--- src/rtl/cam_capture_scaler.sv ---
// Camera capture: OV7670 vsync/href/byte stream -> packed, optionally decimated pixel writes to frame-buffer port A.
// Latency: we/dout/addr are registered one pclk after the second byte of each pixel; frame_done one pclk after vsync rises.
// Backpressure: none; the frame-buffer port must accept a write on any cycle (at most one every two pclk).
module cam_capture_scaler #(
  parameter int WIDTH     = 640,
  parameter int HEIGHT    = 480,
  parameter int PIX_W     = 12,
  parameter int ADDR_W    = 19,
  parameter int MAX_SCALE = 2,
  parameter int CNT_W     = 8,
  parameter int SCALE_W   = (MAX_SCALE > 0) ? $clog2(MAX_SCALE + 1) : 1
) (
  input  logic               pclk,
  input  logic               rst,
  input  logic               vsync,
  input  logic               href,
  input  logic [7:0]         din,
  input  logic [1:0]         mode,
  input  logic [SCALE_W-1:0] scale,
  input  logic               pause,
  input  logic               shot,
  output logic [ADDR_W-1:0]  addr,
  output logic [PIX_W-1:0]   dout,
  output logic               we,
  output logic               frame_done,
  output logic [CNT_W-1:0]   frame_cnt,
  output logic [ADDR_W-1:0]  last_words,
  output logic               line_err
);

  // col/row saturate one past the active area so overflow stays detectable
  localparam int COL_W = $clog2(WIDTH + 1);
  localparam int ROW_W = $clog2(HEIGHT + 1);
  localparam logic [ADDR_W-1:0] ADDR_MAX = '1;

  typedef enum logic [1:0] {WAIT_VS, ARMED, CAPTURE, SKIP} state_t;

  state_t             state, state_nxt;
  logic               start_cap, end_cap;
  logic               vsync_q, href_q, phase;
  logic [7:0]         b0_q;
  logic [1:0]         mode_q;
  logic [SCALE_W-1:0] scale_q, scale_eff;
  logic               shot_pending;
  logic [COL_W-1:0]   col;
  logic [ROW_W-1:0]   row;
  logic               vs_rise, vs_fall, href_rise, href_fall, pix_done;
  logic               in_range, dec_ok, wr_ok, drop;
  logic [11:0]        pix;
  logic [ADDR_W-1:0]  addr_inc, addr_nxt;

  assign vs_rise   = vsync & ~vsync_q;
  assign vs_fall   = ~vsync & vsync_q;
  assign href_rise = href & ~href_q;
  assign href_fall = ~href & href_q;
  assign pix_done  = href & phase;
  assign scale_eff = (scale > SCALE_W'(MAX_SCALE)) ? SCALE_W'(MAX_SCALE) : scale;
  assign addr_inc  = (addr == ADDR_MAX) ? addr : addr + 1'b1;
  assign addr_nxt  = we ? addr_inc : addr;

  // Frame state register
  always_ff @(posedge pclk or posedge rst) begin
    if (rst) state <= WAIT_VS;
    else     state <= state_nxt;
  end

  // Frame gating: arm on vsync, pick capture or skip at the vsync falling edge
  always_comb begin
    state_nxt = state;
    start_cap = 1'b0;
    end_cap   = 1'b0;
    case (state)
      WAIT_VS: if (vsync) state_nxt = ARMED;
      ARMED: begin
        if (vs_fall) begin
          if (!pause || shot_pending) begin
            state_nxt = CAPTURE;
            start_cap = 1'b1;
          end else begin
            state_nxt = SKIP;
          end
        end
      end
      CAPTURE: begin
        if (vs_rise) begin
          state_nxt = ARMED;
          end_cap   = 1'b1;
        end
      end
      SKIP:    if (vs_rise) state_nxt = ARMED;
      default: state_nxt = WAIT_VS;
    endcase
  end

  // Sync edge history, byte phase and first byte of the current pixel
  always_ff @(posedge pclk or posedge rst) begin
    if (rst) begin
      vsync_q <= 1'b0;
      href_q  <= 1'b0;
      phase   <= 1'b0;
      b0_q    <= 8'd0;
    end else begin
      vsync_q <= vsync;
      href_q  <= href;
      phase   <= href ? ~phase : 1'b0;
      if (href && !phase) b0_q <= din;
    end
  end

  // Per-frame settings latched at capture start; shot request held until consumed there
  always_ff @(posedge pclk or posedge rst) begin
    if (rst) begin
      mode_q       <= 2'd0;
      scale_q      <= '0;
      shot_pending <= 1'b0;
    end else begin
      if (start_cap) begin
        mode_q       <= mode;
        scale_q      <= scale_eff;
        shot_pending <= 1'b0;
      end
      if (shot) shot_pending <= 1'b1;
    end
  end

  // Pixel column within the line and row (lines with at least one pixel) within the frame
  always_ff @(posedge pclk or posedge rst) begin
    if (rst) begin
      col <= '0;
      row <= '0;
    end else if (start_cap) begin
      col <= '0;
      row <= '0;
    end else begin
      if (href_rise) col <= '0;
      else if (pix_done && col < COL_W'(WIDTH)) col <= col + 1'b1;
      if (href_fall && col != '0 && row < ROW_W'(HEIGHT)) row <= row + 1'b1;
    end
  end

  // Pixel packing from (b0, b1) and the write/drop decision for the completing pixel
  always_comb begin
    pix = {3{b0_q[7:4]}};
    case (mode_q)
      2'd1:    pix = {b0_q[7:4], b0_q[2:0], din[7], din[4:1]};
      2'd2:    pix = {b0_q[3:0], din};
      default: pix = {3{b0_q[7:4]}};
    endcase
    in_range = (col < COL_W'(WIDTH)) && (row < ROW_W'(HEIGHT));
    dec_ok   = (((col >> scale_q) << scale_q) == col) && (((row >> scale_q) << scale_q) == row);
    wr_ok    = pix_done && (state == CAPTURE) && in_range && dec_ok;
    drop     = pix_done && (state == CAPTURE) && !in_range;
  end

  // Write port: strobe and data one cycle after byte 1, address advances after each write
  always_ff @(posedge pclk or posedge rst) begin
    if (rst) begin
      we   <= 1'b0;
      dout <= '0;
      addr <= '0;
    end else begin
      we <= wr_ok;
      if (wr_ok) dout <= PIX_W'(pix);
      addr <= start_cap ? '0 : addr_nxt;
    end
  end

  // Frame status: end-of-frame pulse, frame count, word count and sticky overflow flag
  always_ff @(posedge pclk or posedge rst) begin
    if (rst) begin
      frame_done <= 1'b0;
      frame_cnt  <= '0;
      last_words <= '0;
      line_err   <= 1'b0;
    end else begin
      frame_done <= end_cap;
      if (end_cap) begin
        frame_cnt  <= frame_cnt + 1'b1;
        last_words <= addr_nxt;
      end
      if (start_cap) line_err <= 1'b0;
      else if (drop) line_err <= 1'b1;
    end
  end

endmodule

--- config.mk ---
export PLATFORM = asap7
export DESIGN_NAME = cam_capture_scaler
export DESIGN_NICKNAME = d
export VERILOG_FILES = /design/src/rtl/cam_capture_scaler.sv
export SDC_FILE = /design/constraint.sdc
export NUM_CORES = 1
export LEC_CHECK = 0
export ABC_AREA = 1
export BUFFER_PORTS_ARGS = -buffer_cell BUFx2_ASAP7_75t_R
export CAP_MARGIN = 20
export CORE_ASPECT_RATIO = 1.4
export CORE_MARGIN = 3
export CORE_UTILIZATION = 46
export CORNER = WC
export DETAILED_ROUTE_END_ITERATION = 6
export GPL_TIMING_DRIVEN = 0
export PLACE_DENSITY_LB_ADDON = 0.1
export REMOVE_ABC_BUFFERS = 1
export SYNTH_ARGS = -nofsm -noshare
export SYNTH_HDL_FRONTEND = slang
export SYNTH_SLANG_ARGS = --single-unit
--- constraint.sdc ---
# times in ps, capacitances in fF
create_clock -name pclk -period 1530 [get_ports pclk]
set_clock_uncertainty 20 [all_clocks]
set_input_delay 76.5 -clock pclk [delete_from_list [all_inputs] [get_ports pclk]]
set_output_delay 76.5 -clock pclk [all_outputs]
set_load 2 [all_outputs]
==> flow_summary_export.csv, run 1 <==
group,metric,value,unit
layout,layout_common_cells,"101 x INVx1, 98 x DFFASRHQNx1, 98 x TIEHIx1",
global_route,grt.total_usage,0.05350,
critical_path,worstSetupPathType,"flip-flop to flip-flop",
critical_path,crit_path_start_kind,"flip-flop",
logic_synthesis,avgSynthCellArea,0.1384,µm²
critical_path,end_kind,"flip-flop",
die,die_width,17.29,µm
die,core_area,172.9,µm²
clock_network,ctsRootBufferMaster,"BUFx4",
clock_network,cts.sinks,98,
route,wl_m2,606,µm
timing,slew_headroom,0.2065,
clock_network,cts_resized,0,
die,rows,57,
timing,setup_viol,0,
die,dieHeight,21.81,µm
route,via_per_inst,5.891,
die,initial_core_util,0.4749,
placed_design,gp_congestion,0.5231,
power,cellPowerDensity,1958,mW/mm²
status,outcome,"finished clean",
die,die_area,377.0,µm²
logic_synthesis,synth.largest_area_cell,"DFFASRHQNx1",
logic_synthesis,ys_ff_latch,98,
global_route,grt-ovfl-total,0,
critical_path,crit_fanout,26,
logic_synthesis,yosysWarningCount,1,
global_route,grt_first_pass_wirelength,2.644,mm
layout,final_common_cell,"INVx1",
layout,area_growth,19.63,%
route,route.vias.total,5337,
layout,antenna_cells,0,
route,drt-initial-drc-count,107,
route,firstDrtPassIters,4,
logic_synthesis,synth.area.top_cells,"DFFASRHQNx1 45%, NOR2x1 9.7%, INVx1 5.4%",
clock_network,htreeDepth,3,
route,wl_m3,885,µm
clock_network,clkTransAtPathRegs,46,ps
route,wl_per_cell,1.832,µm
timing,grt_setup_unrepaired,"false",
power,power,192.3,µW
power,irDropWorstVdd,0.9330,mV
hold_path,hp-class,"input pin to async pin",
flow_run,cap_violations,0,
global_route,grt_pass1_vias,5188,
route,routed.top_layer,"M5",
critical_path,cp.arrival,619,ps
clock_network,cts_tree,"built",
logic_synthesis,synth.yosys.seq_area_share,0.4526,
clock_network,cts_max_path_buffers,2,
route,antenna_left,0,
logic_synthesis,ys_types,30,
die,ios,79,
clock_network,clk_latency,98,ps
layout,nFillCells,974,
global_route,grt_max_degree,40,
route,drc,0,
timing,fin_crit_sh,0.3739,
placed_design,port_buffers,78,
logic_synthesis,yosysTopAreaCellShare,0.4526,
layout,fin_nets,805,
timing,min_period,572.1,ps
logic_synthesis,netlist_area,82.09,µm²
timing,hold_viol,0,
timing,maxSlewViolCount,0,
timing,max_freq,1748,MHz
route,wl_m4,127,µm
logic_synthesis,netlist_instances,593,
route,routed_wl,1.660,mm
clock_network,cts_buffers,9,
placed_design,hpwl,1.335,mm
critical_path,worst_ep_required_time,1577,ps
layout,layout-drive-gt1-share,0.2336,
timing,fin_setup_tns,0,ps
timing,worst_slew_pin_slew,253.9,ps
power,p_leak,956.4,nW
==> worst paths after layout <==
check,startpoint,endpoint,slack [ps],cells after the start
setup / recovery,state[0]$_DFFE_PP0P_,row[7]$_DFFE_PP0P_,958,8
hold / removal,rst,last_words[11]$_DFFE_PP0P_,4,3
setup reg to reg,state[0]$_DFFE_PP0P_,row[7]$_DFFE_PP0P_,958,8
hold reg to reg,dout[8]$_DFFE_PP0P_,dout[8]$_DFFE_PP0P_,62,1
max in group asynchronous,rst,scale_q[1]$_DFFE_PP0P_,1323,5
min in group pclk,din[0],b0_q[0]$_DFFE_PP0P_,11,3
==> cells in the mapped netlist <==
cell	n
AO22x1	2
BUFx6f	2
TIEHIx1	1
NAND2x1	45
OAI22x1	1
NAND2x2	4
AND2x2	19
XOR2x2	14
BUFx2	10
AOI21x1	37
AND2x4	1
AO21x1	29
BUFx3	6
OR2x2	2
NOR2x2	8
AND3x1	34
NAND3x1	21
DFFASRHQNx1	98
OAI21x1	32
INVx1	102
OR3x1	13
NAND3x2	1
OA22x2	1
OA21x2	10
INVx2	3
AOI211x1	1
AND4x1	3
NOR3x1	1
BUFx12f	1
NOR2x1	91
==> worst max-delay path, cell delays in order, from the launching register on <==
cell	delay, ps
DFFASRHQNx1	107
INVx1	35
NAND2x1	26
AOI21x1	32
AND2x4	80
INVx1	111
NAND2x1	50
INVx1	45
OAI21x1	28
==> metrics by stage <==
stage               cell area, µm²  cells  worst slack, ps  utilization  hold slack (ps)
finish                       98.20    906            957.9       0.5681            4.172
global placement             93.53    863            760.7       0.5411            62.49
floorplan                    84.52    671            845.5            -            37.64
CTS                          97.90    902            952.1       0.5664           0.2753
global route                 98.20    906            929.0       0.5681           0.6290
detailed placement           95.09    871            955.5       0.5501            63.05
==> cells by family (layout without fill, tap and decap cells) <==
group,Yosys count,after routing,synth area share
AND/OR/NAND/NOR,243,243,0.2908
buffers and inverters,124,226,0.07851
AO/OA/AOI/OAI,113,113,0.1503
flip-flops,98,98,0.4526
XOR/XNOR,14,14,0.02735
other,1,98,0.0005329
==> registers in the layout, indices dropped and copies added (netlist names) <==
register      flops
frame_done        1
we                1
frame_cnt         8
col              10
mode_q            2
row               9
scale_q           2
shot_pending      1
vsync_q           1
addr             19
href_q            1
phase             1
state             2
last_words       19
b0_q              8
dout             12
line_err          1
==> power breakdown <==
| group | internal (mW) | leakage (nW) | switching [mW] |
|---|---|---|---|
| Combinational | 0.0335 | 713 | 0.0448 |
| Sequential | 0.0679 | 215 | 0.0114 |
| Clock | 0.0132 | 28.9 | 0.0205 |
==> what timing repair did <==
action,4_1_cts,5_1_grt
hold buffers,15,4
setup buffers,0,0
endpoints found under the hold margin,42,4
==> layout make-up <==
cell class | count | area, µm² | share of cell area
clock buffer | 11 | 1.268 | 0.01292
clock inverter | 5 | 0.4520 | 0.004603
inverter | 105 | 4.680 | 0.04766
multi-input combinational | 370 | 38.45 | 0.3915
sequential | 98 | 37.15 | 0.3783
tap | 114 | 3.324 | 0.03385
tie | 98 | 4.287 | 0.04365
timing repair buffer | 105 | 8.588 | 0.08745
==> metal layers <==
metal	global-route usage	up-vias
M1	-	2140
M2	0.1067	2963
M3	0.1168	188
M4	0.02172	46
M5	0.01330	0
M6	0	0
M7	0	-
Note: power is estimated with default switching activity, not from simulation.
==> run 2: changes to the inputs <==
==> constraint.sdc (replaced) <==
# times in ps, capacitances in fF
create_clock -name pclk -period 540 [get_ports pclk]
set_clock_uncertainty 20 [all_clocks]
set_input_delay 27 -clock pclk [delete_from_list [all_inputs] [get_ports pclk]]
set_output_delay 27 -clock pclk [all_outputs]
set_load 2 [all_outputs]
==> run 2 against run 1 <==
- sequential power rose to 2.8 times the previous value
- global-route usage rose by 0.12 points
- die area did not move
==> flow_summary_export.csv, run 2 (synthesized netlist as in run 1, its figures left out) <==
group,metric,value,unit
placed_design,gp_congestion,0.5231,
global_route,grt_first_pass_wirelength,2.710,mm
timing,max_freq,1950,MHz
placed_design,hpwl,1.335,mm
critical_path,worst_ep_required_time,592,ps
route,firstDrtPassIters,2,
power,intPower,329.0,µW
route,routed_wl,1.690,mm
critical_path,crit_path_start_kind,"flip-flop",
route,drc,0,
clock_network,ctsRootBufferMaster,"BUFx4",
clock_network,cts_buffers,9,
layout,reg_top3,"addr: 19 flops, last_words: 19 flops, dout: 12 flops",
clock_network,cts_tree,"built",
global_route,busiest_layer,"M3",
layout,final_common_cell,"BUFx2",
critical_path,crit_buf_inv,1,
layout,fin_nets,835,
clock_network,cts.sinks,98,
layout,fin_cells,936,
global_route,m4_usage,0.02141,
global_route,grt_max_degree,40,
global_route,grt-ovfl-total,0,
timing,slew_headroom,0.1994,
critical_path,critPathMaxStageDelay,107,ps
global_route,grt_util_m2,0.1097,
timing,grt_setup_unrepaired,"false",
route,via_per_inst,5.862,
clock_network,post-cts-setup-buffers,0,
die,die_area,377.0,µm²
die,initial_core_util,0.4749,
power,p_sw,218.1,µW
critical_path,crit_fanout,26,
power,irDropWorstVdd,2.639,mV
critical_path,end_kind,"flip-flop",
clock_network,htreeDepth,3,
critical_path,worstSetupPathType,"flip-flop to flip-flop",
layout,layout_common_cells,"127 x BUFx2, 100 x INVx1, 98 x DFFASRHQNx1, 98 x TIEHIx1, 91 x NOR2x1",
timing,min_period,512.9,ps
die,core_area,172.9,µm²
flow_run,cap_violations,0,
power,p_leak,989.7,nW
timing,hold_viol,0,
critical_path,slowest_stage,"DFFASRHQNx1",
global_route,grt_pass1_vias,5363,
clock_network,clk_latency,98,ps
route,antenna_left,0,
placed_design,place_inst,871,
critical_path,cp.arrival,565,ps
power,netSwitchingFraction,0.3979,
layout,layout-drive-gt1-share,0.2640,
power,p_clk_frac,0.174,
die,die_width,17.29,µm
layout,antenna_cells,0,
power,combPwrFrac,0.416,
timing,hold_ws,7.626,ps
power,cellPowerDensity,5457,mW/mm²
route,drt-initial-drc-count,139,
global_route,grt.total_usage,0.05467,
layout,nFillCells,973,
hold_path,hp-class,"input pin to flip-flop",
critical_path,critical-path-top-delay-family,"simple AND/OR/NAND/NOR gates",
layout,multi_input_area,38.46,µm²
critical_path,r2r_slack,27,ps
clock_network,cts_max_path_buffers,2,
status,outcome,"finished clean",
layout,regArea,37.15,µm²
timing,fin_crit_sh,0.9498,
die,dieHeight,21.81,µm
layout,area_growth,22.35,%
die,ios,79,
timing,setup_viol,0,
die,rows,57,
route,wl_per_cell,1.806,µm
route,route.vias.total,5487,
placed_design,port_buffers,78,
timing,maxSlewViolCount,0,
critical_path,cp_cell_sequence,"INVx1, NAND2x1, AOI21x1, AND2x4, AOI21x1, NAND2x1, NAND2x1, AOI21x1",
power,p_seq_frac,0.410,
global_route,use_m3,0.1197,
clock_network,clkTransAtPathRegs,43,ps
timing,worst_slew_pin_slew,256.2,ps
## run 2: changes by cell type in the layout (fill, tap and decap cells not counted)
| cell | change |
|---|---|
| BUFx2 | +30 |
| AND3x1 | -1 |
| AND3x2 | +1 |
| INVx1 | -1 |
| INVx3 | +1 |
## run 2: tightest hold or removal path, delay by kind of cell
| kind | cells | cell delay [ps] |
|---|---|---|
| buf+inv | 3 | 78 |
| simple gates | 1 | 22 |
| compound gates | 1 | 26 |
## run 2: cell type report
type	instances	area share
Multi-Input combinational cell	370	0.3830
Sequential cell	98	0.3699
Timing Repair Buffer	135	0.1073
Inverter	105	0.04689
Tie cell	98	0.04268
Tap cell	114	0.03310
Clock buffer	11	0.01263
Clock inverter	5	0.004501
## run 2: path summary, 6_finish.rpt
kind,from,end,cells past startpoint
setup / recovery,state[0]$_DFFE_PP0P_,col[6]$_DFFE_PP0P_,8
hold / removal,din[5],b0_q[5]$_DFFE_PP0P_,5
setup reg to reg,state[0]$_DFFE_PP0P_,col[6]$_DFFE_PP0P_,8
hold reg to reg,dout[8]$_DFFE_PP0P_,dout[8]$_DFFE_PP0P_,1
max in group asynchronous,rst,last_words[4]$_DFFE_PP0P_,6
min in group asynchronous,rst,last_words[10]$_DFFE_PP0P_,6
## run 2: power by group through the flow
stage	logic (mW)	clock network, mW	registers, mW
floorplan	0.166	0	0.226
global placement	0.220	0	0.230
detailed placement	0.224	0	0.230
CTS	0.232	0.0980	0.225
global route	0.243	0.102	0.228
finish	0.228	0.0952	0.225
## run 2: metal layers
layer / wire length (µm) / vias up
M7: 0 / -
M6: 0 / 0
M5: 42 / 0
M1: - / 2200
M4: 128 / 48
M2: 618 / 3032
M3: 901 / 207
## run 2: metrics by stage
step	power [mW]	setup WS, ps	TNS, ps	util	cell area (µm²)
5_1_grt	0.5733	0.9377	0	0.5810	100.4
2_1_floorplan	0.3914	-144.5	-2037	-	84.52
4_1_cts	0.5555	13.03	0	0.5805	100.3
3_5_place_dp	0.4532	-34.54	-105.3	0.5501	95.09
3_3_place_gp	0.4495	-229.3	-15914	0.5411	93.53
6_report	0.5481	27.13	0	0.5810	100.4
## run 2: timing repair
action | 4_1_cts | 5_1_grt
pin swaps | 0 | 0
resized for setup | 2 | 1
hold buffers | 48 | 1
endpoints found under the hold margin | 61 | 1
endpoints found under the setup margin | 6 | 4
==> run 3: changes to the inputs <==
--- a/config.mk
+++ b/config.mk
@@ -8,9 +8,11 @@
 export ABC_AREA = 1
 export BUFFER_PORTS_ARGS = -buffer_cell BUFx2_ASAP7_75t_R
 export CAP_MARGIN = 20
+export CELL_PAD_IN_SITES_DETAIL_PLACEMENT = 0
+export CELL_PAD_IN_SITES_GLOBAL_PLACEMENT = 1
 export CORE_ASPECT_RATIO = 1.4
 export CORE_MARGIN = 3
-export CORE_UTILIZATION = 46
+export CORE_UTILIZATION = 40
 export CORNER = WC
 export DETAILED_ROUTE_END_ITERATION = 6
 export GPL_TIMING_DRIVEN = 0
==> run 3 against run 2 <==
- die area is 10% higher
- register-to-register slack got worse by 8 ps
- first-iteration DRC count down 14%
- sequential share of layout area fell by 0.45 points
- count of clock-buffer cells in the layout grew 1
- critical path type unchanged
- largest power group unchanged
==> flow_summary_export.csv, run 3 (synthesized netlist as in run 1, its figures left out) <==
group,metric,value,unit
timing,grt_setup_unrepaired,"false",
flow_run,cap_violations,0,
critical_path,crit_path_start_kind,"flip-flop",
route,drt-initial-drc-count,120,
layout,final_common_cell,"BUFx2",
timing,maxSlewViolCount,0,
die,core_area,198.3,µm²
die,ios,79,
route,routed.top_layer,"M5",
power,irDropWorstVdd,1.512,mV
layout,reg_top3,"addr: 19 flops, last_words: 19 flops, dout: 12 flops",
clock_network,ctsRootBufferMaster,"BUFx4",
route,wl_m4,118,µm
timing,min_period,520.6,ps
die,die_area,415.6,µm²
clock_network,cts_tree,"built",
layout,fin_nets,841,
clock_network,clk_latency,98,ps
clock_network,cts_max_path_buffers,2,
global_route,grt_first_pass_wirelength,2.780,mm
route,wl_m3,929,µm
critical_path,crit_fanout,8,
hold_path,hp-start,"din[4]",
layout,layout_common_cells,"132 x BUFx2, 99 x INVx1, 98 x DFFASRHQNx1, 98 x TIEHIx1, 91 x NOR2x1",
hold_path,hp-class,"input pin to flip-flop",
layout,layout-drive-gt1-share,0.2717,
timing,fin_setup_tns,0,ps
status,outcome,"finished clean",
timing,fin_crit_sh,0.9641,
placed_design,port_buffers,78,
critical_path,worst_ep_required_time,591,ps
layout,nFillCells,1073,
layout,antenna_cells,0,
timing,hold_viol,0,
critical_path,worstReg2RegStart,"vsync_q$_DFF_PP0_",
placed_design,hpwl,1.363,mm
layout,area_growth,23.85,%
route,via_per_inst,5.741,
global_route,grt_pass1_vias,5475,
critical_path,cp.arrival,572,ps
route,route.vias.total,5454,
route,wl_per_cell,1.807,µm
global_route,grt_max_degree,38,
clock_network,cts_buffers,9,
hold_path,hold-path-endpoint,"b0_q[4]$_DFFE_PP0P_",
clock_network,htreeDepth,3,
route,antenna_left,0,
critical_path,worstSetupPathType,"flip-flop to flip-flop",
die,rows,61,
route,drc,0,
timing,slew_headroom,0.2091,
clock_network,cts.sinks,98,
power,cellPowerDensity,5451,mW/mm²
timing,worst_slew_pin_slew,253.1,ps
route,firstDrtPassIters,4,
timing,max_freq,1921,MHz
global_route,grt-ovfl-total,0,
die,die_width,18.11,µm
power,p_leak,1006,nW
critical_path,end_kind,"flip-flop",
route,wl_m2,639,µm
placed_design,gp_congestion,0.5217,
route,routed_wl,1.717,mm
clock_network,clkTransAtPathRegs,45,ps
timing,setup_viol,0,
power,power,554.1,µW
critical_path,r2r_end,"frame_cnt[5]$_DFFE_PP0P_",
critical_path,reg2regPathDepth,10,
critical_path,r2r_slack,19,ps
hold_path,hold_depth,5,
global_route,grt.total_usage,0.05134,
die,initial_core_util,0.4139,
die,dieHeight,22.95,µm
run 3: metal layers:
| metal | vias up | track usage |
|---|---|---|
| M4 | 48 | 0.01847 |
| M5 | 0 | 0.01103 |
| M3 | 169 | 0.1145 |
| M2 | 3025 | 0.1030 |
| M6 | 0 | 0 |
| M7 | - | 0 |
| M1 | 2212 | - |
run 3: layout make-up:
cell class,count,area (µm²),share of cell area
repair buffers,141,11.47,0.1129
multi-input cells,370,38.48,0.3785
inverters,105,4.739,0.04661
clock inverters,4,0.5832,0.005736
well taps,122,3.558,0.03499
flip-flops and latches,98,37.15,0.3654
clock buffers,12,1.400,0.01377
tie cells,98,4.287,0.04216
run 3: through the flow:
stage | hold slack [ps] | setup WS (ps) | cell area [µm²] | cells | util
6_report | 7.402 | 19.36 | 101.7 | 950 | 0.5126
5_1_grt | 1.344 | 1.614 | 101.7 | 950 | 0.5126
2_1_floorplan | -11.86 | -144.5 | 84.52 | 671 | -
4_1_cts | 2.831 | 4.202 | 101.2 | 945 | 0.5104
3_5_place_dp | 20.93 | -46.26 | 95.64 | 880 | 0.4822
3_3_place_gp | 20.41 | -238.3 | 93.76 | 871 | 0.4728
run 3: worst max path at each step:
stage / from / to / slack [ps] / cells past startpoint
after global placement: state[1]$_DFFE_PP0P_ / frame_cnt[6]$_DFFE_PP0P_ / -238 / 6
final: vsync_q$_DFF_PP0_ / frame_cnt[5]$_DFFE_PP0P_ / 19 / 10
after floorplan: state[1]$_DFFE_PP0P_ / frame_cnt[7]$_DFFE_PP0P_ / -144 / 6
after global routing: vsync_q$_DFF_PP0_ / frame_cnt[5]$_DFFE_PP0P_ / 2 / 10
after detailed placement: state[0]$_DFFE_PP0P_ / row[6]$_DFFE_PP0P_ / -46 / 8
after CTS: state[0]$_DFFE_PP0P_ / row[6]$_DFFE_PP0P_ / 4 / 8
run 3: timing repair:
action                                 in CTS  in global routing
setup buffers                               1                  4
gates resized for setup                     1                  5
setup endpoints to repair                   8                 17
cloned                                      0                  0
endpoints found under the hold margin     118                  1
hold buffers                               48                  1
run 3: report_power, final:
part / switching [mW] / total [mW] / internal (mW)
Combinational: 0.129 / 0.230 / 0.100
Sequential: 0.0321 / 0.225 / 0.192
Clock: 0.0583 / 0.0990 / 0.0407
Total: 0.220 / 0.554 / 0.333
run 3: critical path, cell delays in order, from the launching register on:
cell and delay [ps]:
DFFASRHQNx1 98, AND2x2 41, AND3x2 34, BUFx6f 37, BUFx6f 36, BUFx6f 35, BUFx6f 35, NAND2x1 30
NOR2x1 37, BUFx2 41, XOR2x2 47
